<file path="src/rtl/regfile_scoreboard_if.sv">
// ----------------------------------------------------------------------------
// regfile_scoreboard_if
//
// Bundles the decode/writeback/issue signals of the register file scoreboard.
//
//   master modport : pipeline side (decode read indices, writeback port,
//                    issue port); observes read data and hazard status.
//   slave modport  : register file side.
//
// Signals:
//   ra, rb        read indices A/B                  (master -> slave)
//   bus_a, bus_b  combinational read data A/B       (slave -> master)
//   we, rw, bus_w writeback enable, index, data     (master -> slave)
//   issue_valid   instruction leaves decode         (master -> slave)
//   issue_rd      its destination index             (master -> slave)
//   busy_a/busy_b read index has an unsatisfied producer
//   hazard        busy_a | busy_b | WAW on issue_rd
//   pending_cnt   registered popcount of pending bits
//   r_last        stored contents of the highest register (no bypass)
// ----------------------------------------------------------------------------
interface regfile_scoreboard_if #(
    parameter int DATA_W = 16,
    parameter int ADDR_W = 3
);
    logic [ADDR_W-1:0] ra;
    logic [ADDR_W-1:0] rb;
    logic [DATA_W-1:0] bus_a;
    logic [DATA_W-1:0] bus_b;
    logic              we;
    logic [ADDR_W-1:0] rw;
    logic [DATA_W-1:0] bus_w;
    logic              issue_valid;
    logic [ADDR_W-1:0] issue_rd;
    logic              busy_a;
    logic              busy_b;
    logic              hazard;
    logic [ADDR_W:0]   pending_cnt;
    logic [DATA_W-1:0] r_last;

    modport master (
        output ra, rb, we, rw, bus_w, issue_valid, issue_rd,
        input  bus_a, bus_b, busy_a, busy_b, hazard, pending_cnt, r_last
    );

    modport slave (
        input  ra, rb, we, rw, bus_w, issue_valid, issue_rd,
        output bus_a, bus_b, busy_a, busy_b, hazard, pending_cnt, r_last
    );
endinterface : regfile_scoreboard_if

</file>
<file path="src/rtl/regfile_scoreboard.sv">
// ----------------------------------------------------------------------------
// regfile_scoreboard
//
// Clocked NREGS x DATA_W register file with two combinational read ports,
// one writeback port, optional same-cycle write-to-read bypass, optional
// hard-wired zero register, and a per-register pending-write scoreboard
// used by the hazard unit.
//
// Ports:
//   clk    rising-edge clock
//   rst_n  asynchronous active-low reset; clears storage and scoreboard
//   rf     regfile_scoreboard_if.slave (read, writeback, issue, status)
//
// Parameters:
//   DATA_W    register width
//   ADDR_W    index width, NREGS = 2**ADDR_W
//   ZERO_REG  1: register 0 reads 0 and ignores writes and issues
//   BYPASS    1: a same-cycle writeback is forwarded to the read ports
// ----------------------------------------------------------------------------
module regfile_scoreboard #(
    parameter int DATA_W   = 16,
    parameter int ADDR_W   = 3,
    parameter int ZERO_REG = 1,
    parameter int BYPASS   = 1
) (
    input logic                 clk,
    input logic                 rst_n,
    regfile_scoreboard_if.slave rf
);
    localparam int NREGS = 2 ** ADDR_W;
    localparam int CNT_W = ADDR_W + 1;

    typedef logic [ADDR_W-1:0] idx_t;
    typedef logic [DATA_W-1:0] data_t;
    typedef logic [CNT_W-1:0]  cnt_t;

    data_t              regs [NREGS];
    logic [NREGS-1:0]   pending_q;
    logic [NREGS-1:0]   pending_d;
    cnt_t               pending_cnt_q;
    cnt_t               pending_cnt_d;

    logic wr_valid;
    logic set_valid;
    logic cnt_inc;
    logic cnt_dec;
    logic issue_busy;

    // An index is "live" unless it is the hard-wired zero register.
    function automatic logic is_live(input idx_t idx);
        return (ZERO_REG == 0) || (idx != '0);
    endfunction

    assign wr_valid  = rf.we & is_live(rf.rw);
    assign set_valid = rf.issue_valid & is_live(rf.issue_rd);

    // ------------------------------------------------------------------
    // Storage
    // ------------------------------------------------------------------
    // NOTE: the array is reset explicitly because reads of never-written
    // registers must return 0 after reset; this keeps it in flops rather
    // than an SRAM macro, which is acceptable at this size.
    always_ff @(posedge clk or negedge rst_n) begin
        if (!rst_n) begin
            for (int i = 0; i < NREGS; i++) begin
                // NOTE: state is always updated with non-blocking assignments
                // so every flop samples the pre-edge values of its inputs.
                regs[i] <= '0;
            end
        end else if (wr_valid) begin
            regs[rf.rw] <= rf.bus_w;
        end
    end

    // ------------------------------------------------------------------
    // Read ports: zero register, then bypass, then storage.
    // ------------------------------------------------------------------
    always_comb begin
        // NOTE: the output is assigned a default first so no path through
        // the conditionals can leave it unassigned and infer a latch.
        rf.bus_a = regs[rf.ra];
        if (!is_live(rf.ra)) begin
            rf.bus_a = '0;
        end else if ((BYPASS != 0) && rf.we && (rf.rw == rf.ra)) begin
            rf.bus_a = rf.bus_w;
        end
    end

    always_comb begin
        rf.bus_b = regs[rf.rb];
        if (!is_live(rf.rb)) begin
            rf.bus_b = '0;
        end else if ((BYPASS != 0) && rf.we && (rf.rw == rf.rb)) begin
            rf.bus_b = rf.bus_w;
        end
    end

    assign rf.r_last = regs[NREGS-1];

    // ------------------------------------------------------------------
    // Hazard status. A producer writing back this cycle satisfies its
    // consumers whether or not BYPASS is on; with BYPASS off the hazard
    // unit is expected to stall one more cycle on its own.
    // ------------------------------------------------------------------
    assign rf.busy_a = is_live(rf.ra) & pending_q[rf.ra]
                       & ~(wr_valid && (rf.rw == rf.ra));
    assign rf.busy_b = is_live(rf.rb) & pending_q[rf.rb]
                       & ~(wr_valid && (rf.rw == rf.rb));
    assign issue_busy = rf.issue_valid & pending_q[rf.issue_rd]
                        & ~(wr_valid && (rf.rw == rf.issue_rd));
    assign rf.hazard = rf.busy_a | rf.busy_b | issue_busy;

    // ------------------------------------------------------------------
    // Scoreboard next state. Clear is applied before set so that a new
    // producer issuing while the old one writes back keeps the bit set.
    // ------------------------------------------------------------------
    always_comb begin
        pending_d = pending_q;
        if (wr_valid) begin
            pending_d[rf.rw] = 1'b0;
        end
        if (set_valid) begin
            pending_d[rf.issue_rd] = 1'b1;
        end
    end

    // Count only real 0->1 and 1->0 transitions so pending_cnt stays equal
    // to the popcount without an adder tree. A clear that loses to a set
    // on the same index is not a transition.
    assign cnt_inc = set_valid & ~pending_q[rf.issue_rd];
    assign cnt_dec = wr_valid & pending_q[rf.rw]
                     & ~(set_valid && (rf.issue_rd == rf.rw));

    assign pending_cnt_d = pending_cnt_q + cnt_t'(cnt_inc) - cnt_t'(cnt_dec);

    always_ff @(posedge clk or negedge rst_n) begin
        if (!rst_n) begin
            pending_q     <= '0;
            pending_cnt_q <= '0;
        end else begin
            pending_q     <= pending_d;
            pending_cnt_q <= pending_cnt_d;
        end
    end

    assign rf.pending_cnt = pending_cnt_q;

endmodule : regfile_scoreboard
</file>
<file path="src/flat_wrapper.sv">
// flat-port wrapper written by rule: the top's interface ports become plain ports
module regfile_scoreboard_flat 
#(
    parameter int DATA_W   = 16,
    parameter int ADDR_W   = 3,
    parameter int ZERO_REG = 1,
    parameter int BYPASS   = 1
)
  (clk, rst_n, rf_ra, rf_rb, rf_we, rf_rw, rf_bus_w, rf_issue_valid, rf_issue_rd, rf_bus_a, rf_bus_b, rf_busy_a, rf_busy_b, rf_hazard, rf_pending_cnt, rf_r_last);
  regfile_scoreboard_if #(.DATA_W(DATA_W), .ADDR_W(ADDR_W)) rf_i ();
  input logic clk;
  input logic rst_n;
  input wire logic [$bits(rf_i.ra)-1:0] rf_ra;
  input wire logic [$bits(rf_i.rb)-1:0] rf_rb;
  input wire logic [$bits(rf_i.we)-1:0] rf_we;
  input wire logic [$bits(rf_i.rw)-1:0] rf_rw;
  input wire logic [$bits(rf_i.bus_w)-1:0] rf_bus_w;
  input wire logic [$bits(rf_i.issue_valid)-1:0] rf_issue_valid;
  input wire logic [$bits(rf_i.issue_rd)-1:0] rf_issue_rd;
  output wire logic [$bits(rf_i.bus_a)-1:0] rf_bus_a;
  output wire logic [$bits(rf_i.bus_b)-1:0] rf_bus_b;
  output wire logic [$bits(rf_i.busy_a)-1:0] rf_busy_a;
  output wire logic [$bits(rf_i.busy_b)-1:0] rf_busy_b;
  output wire logic [$bits(rf_i.hazard)-1:0] rf_hazard;
  output wire logic [$bits(rf_i.pending_cnt)-1:0] rf_pending_cnt;
  output wire logic [$bits(rf_i.r_last)-1:0] rf_r_last;
  assign rf_i.ra = rf_ra;
  assign rf_i.rb = rf_rb;
  assign rf_i.we = rf_we;
  assign rf_i.rw = rf_rw;
  assign rf_i.bus_w = rf_bus_w;
  assign rf_i.issue_valid = rf_issue_valid;
  assign rf_i.issue_rd = rf_issue_rd;
  assign rf_bus_a = rf_i.bus_a;
  assign rf_bus_b = rf_i.bus_b;
  assign rf_busy_a = rf_i.busy_a;
  assign rf_busy_b = rf_i.busy_b;
  assign rf_hazard = rf_i.hazard;
  assign rf_pending_cnt = rf_i.pending_cnt;
  assign rf_r_last = rf_i.r_last;
  regfile_scoreboard #(.DATA_W(DATA_W), .ADDR_W(ADDR_W), .ZERO_REG(ZERO_REG), .BYPASS(BYPASS)) u_core (.clk(clk), .rst_n(rst_n), .rf(rf_i));
endmodule
</file>
<file path="config.mk">
export PLATFORM = asap7
export DESIGN_NAME = regfile_scoreboard_flat
export DESIGN_NICKNAME = d
export VERILOG_FILES = /design/src/rtl/regfile_scoreboard_if.sv /design/src/rtl/regfile_scoreboard.sv /design/src/flat_wrapper.sv
export SDC_FILE = /design/constraint.sdc
export NUM_CORES = 1
export LEC_CHECK = 0
export ABC_AREA = 1
export BUFFER_PORTS_ARGS = -buffer_cell BUFx2_ASAP7_75t_R
export CORE_UTILIZATION = 55
export CORNER = BC
export DETAILED_ROUTE_END_ITERATION = 12
export PLACE_DENSITY = 0.81
export REMOVE_ABC_BUFFERS = 1
export SLEW_MARGIN = 25
export SYNTH_ARGS = -nofsm -noshare
export SYNTH_HDL_FRONTEND = slang
export SYNTH_SLANG_ARGS = --single-unit
export TNS_END_PERCENT = 1
</file>
<file path="constraint.sdc">
# times in ps, capacitances in fF
create_clock -name clk -period 200 [get_ports clk]
set_clock_uncertainty 15 [all_clocks]
set_input_delay 40 -clock clk [delete_from_list [all_inputs] [get_ports clk]]
set_output_delay 40 -clock clk [all_outputs]
set_load 0.5 [all_outputs]
</file>
Word level (Yosys, flattened, before mapping):

Index checks and enable logic that the tools add are counted.

* output and inout bits: 55
* bits in registers: 140
* word-level logic and storage cells: 90

* $add $sub $neg: 2
* bitwise logic cells: 24
* reductions and logical operators: 13
* mux-type cells: 27
* eq/ne operators: 4
* order comparisons: 10

Operators with widths (count)
* 16-bit two-way mux: 9
* 128-bit bitwise mux: 1
* 16-bit binary-select mux with 3-bit select: 2
* 16-bit demux with 3-bit select: 1
* 3-bit by 4-bit less-than comparator with 1-bit output (second input constant): 4
* 8-bit two-way mux: 2
* 1-bit binary-select mux with 3-bit select: 4
* 3-bit equality test: 4
* 4-bit >= comparator (second input constant): 3
* 3-bit NOT with 4-bit output: 3
* 3-bit nonzero test: 4
* 1-bit bitwise AND: 11
* 1-bit logical AND: 9
* 8-bit bitwise AND: 1
* 8-bit NOT: 1
* 8-bit bitwise OR: 1
* 1-bit demux with 3-bit select: 2
* 3-bit by 1-bit >= comparator with 1-bit output (second input constant): 2
* 1-bit two-way mux: 6
* 1-bit NOT: 5
* 4-bit by 1-bit adder with 4-bit output: 1
* 4-bit by 1-bit less-than comparator with 1-bit output (second input constant): 1
* 4-bit by 1-bit subtractor with 4-bit output: 1
* 1-bit bitwise OR: 2

Depth between registers and ports, before layout:

Gate-level depths: netlist of the first run.

* word-level depth: 9
* depth in mapped cells: 11
* gate-level depth less buffers: 11

Worst setup path before layout of the first run:

OpenSTA, ideal clock, no wires.

* path type: register to register
* start: reg u_core.pending_q[6]
* end: reg u_core.pending_cnt_q[2] (netlist: u_core.rf.pending_cnt[2])
* setup slack: -25.2 ps
* required time: 170.3 ps
* stages on the path, launching flop included: 12
* setup time: 14.7 ps
* arrival time: 195.5 ps
* cell sequence: DFFASRHQNx1 -> INVx1 -> NAND2x1 -> AOI21x1 -> OAI21x1 -> NAND2x2 -> INVx2 -> NAND2x1 -> INVx1 -> OAI21x1 -> FAx1 -> XOR2x2

* word-level cells in the longest chain between the ends: 6

Ends and longest elaborated chain
* from (decl): line regfile_scoreboard.sv:38 `logic [NREGS-1:0] pending_q;`
* from (signal assigned): line regfile_scoreboard.sv:141 `pending_q <= pending_d;`
* 1-bit binary-select mux with 3-bit select: line regfile_scoreboard.sv:130 `assign cnt_inc = set_valid & ~pending_q[rf.issue_rd];`
* 1-bit two-way mux (not written as such): line regfile_scoreboard.sv:130
* 1-bit NOT: line regfile_scoreboard.sv:130
* 1-bit bitwise AND: line regfile_scoreboard.sv:130
* 4-bit by 1-bit adder with 4-bit output: line regfile_scoreboard.sv:134 `assign pending_cnt_d = pending_cnt_q + cnt_t'(cnt_inc) - cnt_t'(cnt_dec);`
* 4-bit by 1-bit subtractor with 4-bit output (*): line regfile_scoreboard.sv:134
* named net u_core.pending_cnt_d[2]: line regfile_scoreboard.sv:41 `cnt_t pending_cnt_d;`
* to (signal assigned): line regfile_scoreboard.sv:142 `pending_cnt_q <= pending_cnt_d;`
* to (decl): line regfile_scoreboard.sv:40 `cnt_t pending_cnt_q;`

The timed path passes the listed nets; every way through them passes the cells marked *. The select of a mux whose other input is x is not followed.
A chain may end at the register's enable or synchronous reset.

Final worst setup path of the first run:

* start: reg u_core.pending_q[2]
* end: out rf_hazard

* word-level cells in the longest chain between the ends: 6

Ends and longest elaborated chain
* 1-bit binary-select mux with 3-bit select (on tied branches): line regfile_scoreboard.sv:105, regfile_scoreboard.sv:107
* 1-bit two-way mux (on tied branches): line regfile_scoreboard.sv:105, regfile_scoreboard.sv:107
* 1-bit bitwise AND (on tied branches): line regfile_scoreboard.sv:105, regfile_scoreboard.sv:107
* 1-bit bitwise AND (on tied branches): line regfile_scoreboard.sv:106, regfile_scoreboard.sv:108
* 1-bit bitwise OR: line regfile_scoreboard.sv:111 `assign rf.hazard = rf.busy_a | rf.busy_b | issue_busy;`
* 1-bit bitwise OR (*): line regfile_scoreboard.sv:111
* to (decl): line flat_wrapper.sv:24 `output wire logic [$bits(rf_i.hazard)-1:0] rf_hazard;`

Every way passes the cells marked *; elsewhere a longest branch is shown, timed or not. The select of a mux whose other input is x is not followed.

==> flow_metrics.tcl, run 1 <==
set metrics [dict create \
    outcome "complete, but fails checks" \
    violations "setup timing" \
    grt_pass1_wl_um 5030 \
    multi_input_area_um2 66.5 \
    syn_inst 994 \
    synth_ff_type "DFFASRHQNx1" \
    clockBufferDepth 2 \
    postSynthAreaPerCell_um2 0.127 \
    critPathRequiredTime_ps 145 \
    drive_gt1_frac 0.333 \
    cap_violations 0 \
    async_flop_share 1.00 \
    die_height_um 17.1 \
    hpwl_um 2350 \
    final_cell_area_um2 158 \
    hp-class "in -> reg" \
    drc 0 \
    wl_um 3250 \
    p_int_uw 2280 \
    placed_area_um2 149 \
    preCtsSetupSlack_ps -48.0 \
    fmax_mhz 3690 \
    ir_worst_vdd_uv 7870 \
    gp_congestion 0.613 \
    register_area_um2 46.6 \
    worst_slew_margin_rel 0.711 \
    num_vias 10600 \
    wl_per_cell_um 2.24 \
    layout.nets 1358 \
    period_share 1.35 \
    power_frac_seq 0.338 \
    ys_seq_area_frac 0.369 \
    tritoncts "built" \
    worstSkewPairLatency_ps 62 \
    area_growth_pct 25.1 \
    switching_share 0.342 \
    setup_viol 39 \
    worst_slew_pin_slew_ps 92.4 \
    finalCriticalPeriod_ps 271 \
    cts_root_buf "BUFx4" \
    cp.arrival_ps 216 \
    grt_pass1_vias 9584 \
    cts_made_buffers 17 \
    drt-initial-drc-count 287 \
    ys_types 41 \
    critPathKind "reg -> out" \
    top_level_ports 87 \
    endpoint_kind "output port" \
    r2r-start "u_core.pending_q[2]" \
    power_frac_clock 0.294 \
    clock_sinks 123 \
    start_kind "flip-flop" \
    synth_area_leaders "DFFASRHQNx1 (37%), AO21x1 (13%), OA21x2 (7.4%)" \
    initial_core_util 0.562 \
    cts_max_level 4 \
    rsz0062_at_grt "true" \
    yosysWarningCount 1 \
    ant_nets 0 \
    hold_viol_final 0 \
    path_clk_slew_ps 12 \
    grt_overflow 0 \
    grt_usage 0.134 \
    power_density_nw_per_um2 21900 \
    crit_start "u_core.pending_q[2]" \
    core_um2 225 \
    grt_start_max_net_pins 27 \
    power_uw 3460 \
    synth_top_cell_by_area "DFFASRHQNx1" \
    fp-row-count 55 \
    port_buffers 86 \
    yosysTopAreaCellShare 0.369 \
    worst_slack_ps -70.8 \
    crit_fanout 3 \
    ys_ff_latch 123 \
    die_w_um 17.1 \
    synth_area_um2 126 \
    cellLeakagePower_uw 0.0813 \
    final_util 0.703 \
    fillCellCount 1166 \
    antennaDiodeCount 0 \
    min_from "rf_bus_w[10]" \
    dr.pass1.iters 4 \
    dieArea_um2 294 \
    avgViaCountPerCell 7.32 \
    pwr-share-comb 0.368 \
    power_switching_uw 1180 \
    slew_violations 0 \
]
worst max-delay path, cell delays in order, from the launching register on:
cell	delay, ps
DFFASRHQNx1	46
BUFx3	18
NOR2x1	9
AO21x1	16
AO221x1	23
NAND3x1	17
NAND3x1	9
BUFx3	14
synth_stat cells (3+ instances only):
library cell  count
AO21x1          193
DFFASRHQNx1     123
INVx1           120
NOR2x1          106
OA21x2           91
NAND2x1          88
BUFx2            69
AOI21x1          45
AO32x1           20
OAI21x1          17
AO221x1          16
AO22x1           12
BUFx3             7
NAND3x1           7
AND2x2            6
AOI211x1          6
INVx2             6
XNOR2x1           6
AOI221x1          5
AOI22x1           5
OA211x2           5
BUFx4f            4
INVx3             4
NAND2x2           4
NOR2x2            4
BUFx6f            3
XNOR2x2           3
what timing repair did:
item,4_1_cts,5_1_grt
pin swaps,32,2
setup buffers,3,2
cloned,0,0
hold endpoints to repair,68,0
endpoints found under the setup margin,40,40
hold buffers,42,0
resized for setup,21,4
through the flow:
step	setup TNS, ps	hold WS, ps	std cells
floorplan	-4558	8.10	1031
detailed placement	-2284	27.9	1369
finish	-1977	1.43	1448
global placement	-2147	27.8	1369
global route	-2230	0.0430	1448
CTS	-1955	0.239	1446
final cells by class:
type,count,share of cell area
clock inverters,11,0.00776
flip-flops and latches,123,0.295
inverters,132,0.0391
tie cells,123,0.0341
multi-input cells,653,0.421
clock buffers,21,0.0248
well taps,110,0.0203
repair buffers,275,0.158
power groups by stage:
stage	logic, uW	clock network [uW]	registers (uW)
2_1_floorplan	837	0	1170
3_3_place_gp	1210	0	1180
3_5_place_dp	1220	0	1180
4_1_cts	1260	1010	1170
5_1_grt	1330	1040	1180
6_report	1270	1020	1170
state kept, by name, summed over array words and instances, names as in the netlist:
| signal | cells |
|---|---|
| u_core.pending_q | 7 |
| u_core.regs | 96 |
| u_core.rf.pending_cnt | 4 |
| u_core.rf.r_last | 16 |
worst paths after layout:
kind | to | slack [ps] | cells after the start
setup reg to reg | u_core.rf.pending_cnt[2] | -27 | 10
setup / recovery | rf_hazard | -71 | 7
hold / removal | u_core.regs[74] | 1 | 4
min in group asynchronous | u_core.regs[45] | 5 | 4
max in group asynchronous | u_core.pending_q[5] | 124 | 4
hold reg to reg | u_core.rf.pending_cnt[3] | 28 | 2
per-layer routing:
metal,global-route usage,part of all wire,wire length (um)
M2,0.312,0.31,1010
M3,0.281,0.50,1640
M4,0.0336,0.16,521
M5,0.0260,0.022,71
M6,0,0.00062,2
M7,0,0.00062,2
logic make-up after synthesis:
| logic type | Yosys count | synth area share |
|---|---|---|
| AO/OA/AOI/OAI | 418 | 0.344 |
| other | 1 | 0.000347 |
| AND/OR/NAND/NOR | 223 | 0.166 |
| XOR/XNOR | 11 | 0.0148 |
| adder cells (fa/ha/maj) | 1 | 0.00162 |
| flip-flops | 123 | 0.369 |
| buffers and inverters | 217 | 0.104 |
cell usage in the layout, fill, tap and decap left out, drive strengths merged, types with 2 or more instances in the layout:
master	count
AND2	8
AND3	3
AO21	194
AO22	12
AO221	16
AO32	20
AOI21	45
AOI211	6
AOI22	5
AOI221	5
BUF	296
DFFASRHQN	123
INV	142
NAND2	92
NAND3	7
NOR2	110
NOR3	2
OA21	91
OA211	5
OAI21	17
OAI22	2
TIEHI	123
XNOR2	9
XOR2	2
(Power assumes the default switching activity.)
==> run 2, diff against run 1 <==
==> constraint.sdc (replaced) <==
# times in ps, capacitances in fF
create_clock -name clk -period 200 [get_ports clk]
set_clock_uncertainty 15 [all_clocks]
set_input_delay 20 -clock clk [delete_from_list [all_inputs] [get_ports clk]]
set_output_delay 20 -clock clk [all_outputs]
set_load 0.5 [all_outputs]
==> run 2 against run 1 <==
  * The run still ends with setup timing unresolved
  * Global-route usage is 0.30 points higher
  * Setup slack better by 17 ps
  * Routed wire length is 2.5% higher
  * Cell count is 2.3% higher
  * Clock power hardly changed
  * Sequential power hardly changed
  * Critical path type unchanged
  * Largest cell class unchanged
==> flow_metrics.tcl, run 2 (synthesis results as in run 1) <==
set metrics [dict create \
    clock_sinks 123 \
    critPathRequiredTime_ps 165 \
    hpwl_um 2330 \
    cts_made_buffers 17 \
    antennaDiodeCount 0 \
    r2r-start "u_core.pending_q[2]" \
    min_from "rf_issue_rd[0]" \
    placed_area_um2 147 \
    worstSkewPairLatency_ps 63 \
    path_clk_slew_ps 13 \
    port_buffers 86 \
    area_growth_pct 26.5 \
    cts_max_level 4 \
    worst_slack_ps -54.3 \
    drc 0 \
    final_common_cell "AO21x1" \
    dr.pass1.iters 4 \
    initial_core_util 0.562 \
    num_vias 10800 \
    power_density_nw_per_um2 21700 \
    outcome "complete, but fails checks" \
    violations "setup timing" \
    drt-initial-drc-count 232 \
    crit_family "flip-flops" \
    cts_root_buf "BUFx4" \
    final_cell_area_um2 160 \
    grt_start_max_net_pins 34 \
    cap_violations 0 \
    ant_nets 0 \
    cellLeakagePower_uw 0.0812 \
    crit_start "u_core.pending_q[6]" \
    gp_congestion 0.605 \
    clockBufferDepth 2 \
    slew_violations 0 \
    cp.arrival_ps 219 \
    drive_gt1_frac 0.347 \
    max_stage_delay_ps 42 \
    fin_setup_tns_ps -1294 \
    layout.cells.most_common_list "AO21x1 (193), BUFx2 (166), DFFASRHQNx1 (123), TIEHIx1 (123), INVx1 (118)" \
    setup_viol 39 \
    wl_per_cell_um 2.24 \
    die_height_um 17.1 \
    crit_path_cell_trace "BUFx3 -> BUFx6f -> NOR2x1 -> AO21x1 -> AO221x1 -> NAND3x1 -> NAND3x1 -> BUFx3" \
    core_um2 225 \
    worst_slew_margin_rel 0.645 \
    fillCellCount 1169 \
    top_level_ports 87 \
    avgViaCountPerCell 7.30 \
    finalCriticalPeriod_ps 254 \
    grt_pass1_vias 10100 \
    largest_register_ffs 96 \
    ir_worst_vdd_uv 8090 \
    largest_register "u_core.regs" \
    grt_pass1_wl_um 5160 \
    dieArea_um2 294 \
    rsz0062_at_grt "true" \
    fmax_mhz 3930 \
    period_share 1.27 \
    final_util 0.711 \
    start_kind "flip-flop" \
    fp-row-count 55 \
    tritoncts "built" \
    cp_slowest_cell "DFFASRHQNx1" \
    hold_viol_final 0 \
    hp-class "in -> reg" \
    grt_usage 0.137 \
    wl_um 3330 \
    grt_overflow 0 \
    crit_fanout 3 \
    die_w_um 17.1 \
    layout.nets 1392 \
    worst_slew_pin_slew_ps 114 \
    endpoint_kind "output port" \
    cp.buffers_inverters 3 \
    critPathKind "reg -> out" \
]
==> run 2: cell count changes in the layout (fill, tap and decap cells not counted) <==
cell,change
BUFx12,-1
INVx5,+3
INVx3,+1
BUFx3,-17
BUFx6f,-5
INVx4,-1
INVx1,+4
INVx2,-4
BUFx2,+54
==> run 2: path summary, 6_finish.rpt <==
path	slack, ps	depth (start not counted)	endpoint
worst max-delay path	-54	8	rf_hazard
worst min-delay path	0.7	5	u_core.pending_q[3]
worst max register to register	-25	9	u_core.rf.pending_cnt[2]
worst min register to register	30	2	u_core.rf.pending_cnt[3]
max in group asynchronous	93	7	u_core.regs[35]
min in group asynchronous	3	6	u_core.rf.r_last[5]
==> run 2: final cells by class <==
class / count / area, um^2 / area share
multi-input cells: 653 / 66.5 / 0.416
flip-flops and latches: 123 / 46.6 / 0.292
repair buffers: 309 / 26.8 / 0.168
inverters: 132 / 6.09 / 0.0382
tie cells: 123 / 5.38 / 0.0337
clock buffers: 18 / 3.54 / 0.0222
well taps: 110 / 3.21 / 0.0201
clock inverters: 14 / 1.53 / 0.00959
==> run 2: tightest hold or removal path, stage by stage <==
cell and delay (ps):
BUFx2 10, BUFx2 15, BUFx6f 14, BUFx2 15, AO32x1 16
==> run 2: repair_timing <==
item                                   in CTS  in global routing
endpoints found under the hold margin     244                  0
pin swaps                                  46                 14
gates resized for setup                    18                  3
setup endpoints to repair                  38                 39
setup buffers                               2                  1
hold buffers                               97                  0
==> run 2: power breakdown <==
part | switching (uW) | internal, uW
Combinational | 618 | 671
Sequential | 133 | 1040
Clock | 461 | 542
==> run 2: routing by layer <==
layer,global-route usage,routed length (um)
M6,0,3
M4,0.0358,578
M7,0,2
M2,0.314,989
M5,0.0307,87
M3,0.288,1660
==> run 2: metrics by stage <==
stage / hold slack [ps] / power, uW / instances / worst slack (ps)
2_1_floorplan: -11.9 / 2010 / 1031 / -110
3_3_place_gp: 18.0 / 2370 / 1350 / -19.3
3_5_place_dp: 15.5 / 2380 / 1350 / -23.0
4_1_cts: 0.287 / 3450 / 1481 / -57.1
5_1_grt: 0.440 / 3560 / 1482 / -60.8
6_report: 0.680 / 3470 / 1482 / -54.3
==> run 3, diff against run 2 <==
- CORE_ASPECT_RATIO: default -> 0.8
==> run 3 against run 2 <==
  * The flow still finishes with violations (setup timing)
  * Setup slack got worse by 17 ps
  * Routed wire length rose by 0.93%
  * Hold slack improved by 1.6 ps
  * Sequential cell count did not move
  * Critical path type unchanged
  * Cell count fell by 1.2%
  * Final area fell by 0.81%
==> flow_metrics.tcl, run 3 (synthesis results as in run 1) <==
set metrics [dict create \
    port_buffers 86 \
    crit_path_cell_trace "BUFx3 -> BUFx6f -> BUFx6f -> NOR2x1 -> AO21x1 -> AO221x1 -> NAND3x1 -> INVx1 -> BUFx3" \
    grt_overflow 0 \
    worst_slack_ps -71.3 \
    critPathRequiredTime_ps 165 \
    hpwl_um 2300 \
    drive_gt1_frac 0.343 \
    dieArea_um2 294 \
    antennaDiodeCount 0 \
    avgViaCountPerCell 7.46 \
    critPathKind "reg -> out" \
    violations "setup timing" \
    fp-row-count 49 \
    multi_input_area_um2 66.4 \
    period_share 1.36 \
    initial_core_util 0.564 \
    area_growth_pct 25.4 \
    cp_slowest_cell "DFFASRHQNx1" \
    ir_worst_vdd_uv 8990 \
    hold_viol_final 0 \
    worst_slew_pin_slew_ps 103 \
    endpoint_kind "output port" \
    start_kind "flip-flop" \
    drc 0 \
    power_density_nw_per_um2 22200 \
    cp.arrival_ps 236 \
    rsz0062_at_grt "true" \
    ant_nets 0 \
    cap_violations 0 \
    wl_m2_um 1090 \
    cts_max_level 4 \
    grt_pass1_vias 9800 \
    outcome "complete, but fails checks" \
    power_frac_seq 0.334 \
    wl_m4_um 531 \
    cts_made_buffers 17 \
    fillCellCount 1187 \
    worst_slew_margin_rel 0.679 \
    crit_fanout 2 \
    power_switching_uw 1200 \
    grt_usage 0.141 \
    switching_share 0.341 \
    pwr-share-comb 0.365 \
    slew_violations 0 \
    dr.pass1.iters 4 \
    grt_pass1_wl_um 5230 \
    final_common_cell "AO21x1" \
    wl_um 3360 \
    clock_sinks 123 \
    tritoncts "built" \
    hp-class "in -> reg" \
    largest_register_ffs 96 \
    layout.cells.most_common_list "AO21x1 (193), BUFx2 (165), DFFASRHQNx1 (123), TIEHIx1 (123), INVx1 (119)" \
    worstSkewPairLatency_ps 64 \
    finalCriticalPeriod_ps 271 \
    clockBufferDepth 2 \
    register_area_um2 46.6 \
    preCtsSetupSlack_ps -20.9 \
    p_int_uw 2320 \
    die_w_um 18.9 \
    die_height_um 15.5 \
    grt_start_max_net_pins 35 \
    largest_register "u_core.regs" \
    num_vias 10900 \
    holdWs_ps 2.28 \
    path_clk_slew_ps 12 \
    wl_per_cell_um 2.29 \
    cts_root_buf "BUFx4" \
    core_um2 224 \
    top_level_ports 87 \
    layout.nets 1386 \
    wl_m3_um 1680 \
    drt-initial-drc-count 301 \
    power_frac_clock 0.301 \
    setup_viol 39 \
    max_stage_delay_ps 45 \
    gp_congestion 0.621 \
    cellLeakagePower_uw 0.0807 \
    fmax_mhz 3690 \
]
-- run 3: cell count changes in the layout (fill, tap and decap cells not counted), moves of 2 or more --
| cell | delta |
|---|---|
| INVx3 | +2 |
| BUFx6f | -7 |
| BUFx12 | +3 |
| INVx5 | -3 |
| BUFx3 | +2 |
-- run 3: path summary, 6_finish.rpt --
check | startpoint | endpoint | slack (ps) | depth (start not counted)
setup / recovery | u_core.pending_q[6] | rf_busy_a | -71 | 9
hold / removal | rf_bus_w[5] | u_core.regs[69] | 2 | 6
setup reg to reg | u_core.pending_q[6] | u_core.rf.pending_cnt[2] | -25 | 10
hold reg to reg | u_core.rf.pending_cnt[3] | u_core.rf.pending_cnt[3] | 28 | 2
max in group asynchronous | rst_n | u_core.regs[97] | 123 | 7
min in group asynchronous | rst_n | u_core.regs[77] | 7 | 6
-- run 3: final cells by class --
cell class	instances	area share
clock inverters	12	0.00663
repair buffers	303	0.163
tie cells	123	0.0340
multi-input cells	653	0.419
clock buffers	20	0.0257
flip-flops and latches	123	0.295
well taps	98	0.0181
inverters	132	0.0384
-- run 3: critical path, delay by kind of cell (launching register included) --
kind	cells	cell delay (ps)
flip-flops	1	45
buffers and inverters	5	63
AO/OA/AOI/OAI	2	40
AND/OR/NAND/NOR	2	23
-- run 3: stage by stage --
stage	cells	utilization	TNS [ps]	cell area [um^2]	power, uW
2_1_floorplan	1031	-	-2957	124	2010
3_3_place_gp	1333	0.651	-538	146	2360
3_5_place_dp	1333	0.651	-595	146	2380
4_1_cts	1464	0.708	-1371	158	3510
5_1_grt	1464	0.708	-1627	158	3610
6_report	1464	0.708	-1348	158	3510
-- run 3: layer usage --
layer,vias up,share of wire,GRT usage
M1,3901,-,-
M2,5888,0.32,0.337
M3,1066,0.50,0.291
M4,69,0.16,0.0373
M5,4,0.015,0.0209
M6,0,0.0015,0
M7,-,0,0
-- run 3: timing repair --
action	4_1_cts	5_1_grt
setup buffers	2	0
hold buffers	97	0
resized for setup	17	3
hold endpoints to repair	244	0
pin swaps	42	8
setup endpoints to repair	39	39
-- run 3: power by group through the flow --
stage	Sequential [uW]	Clock, uW	Combinational [uW]
6_report	1170	1060	1280
5_1_grt	1180	1090	1340
4_1_cts	1170	1060	1270
3_5_place_dp	1190	0	1190
3_3_place_gp	1180	0	1180
2_1_floorplan	1170	0	837
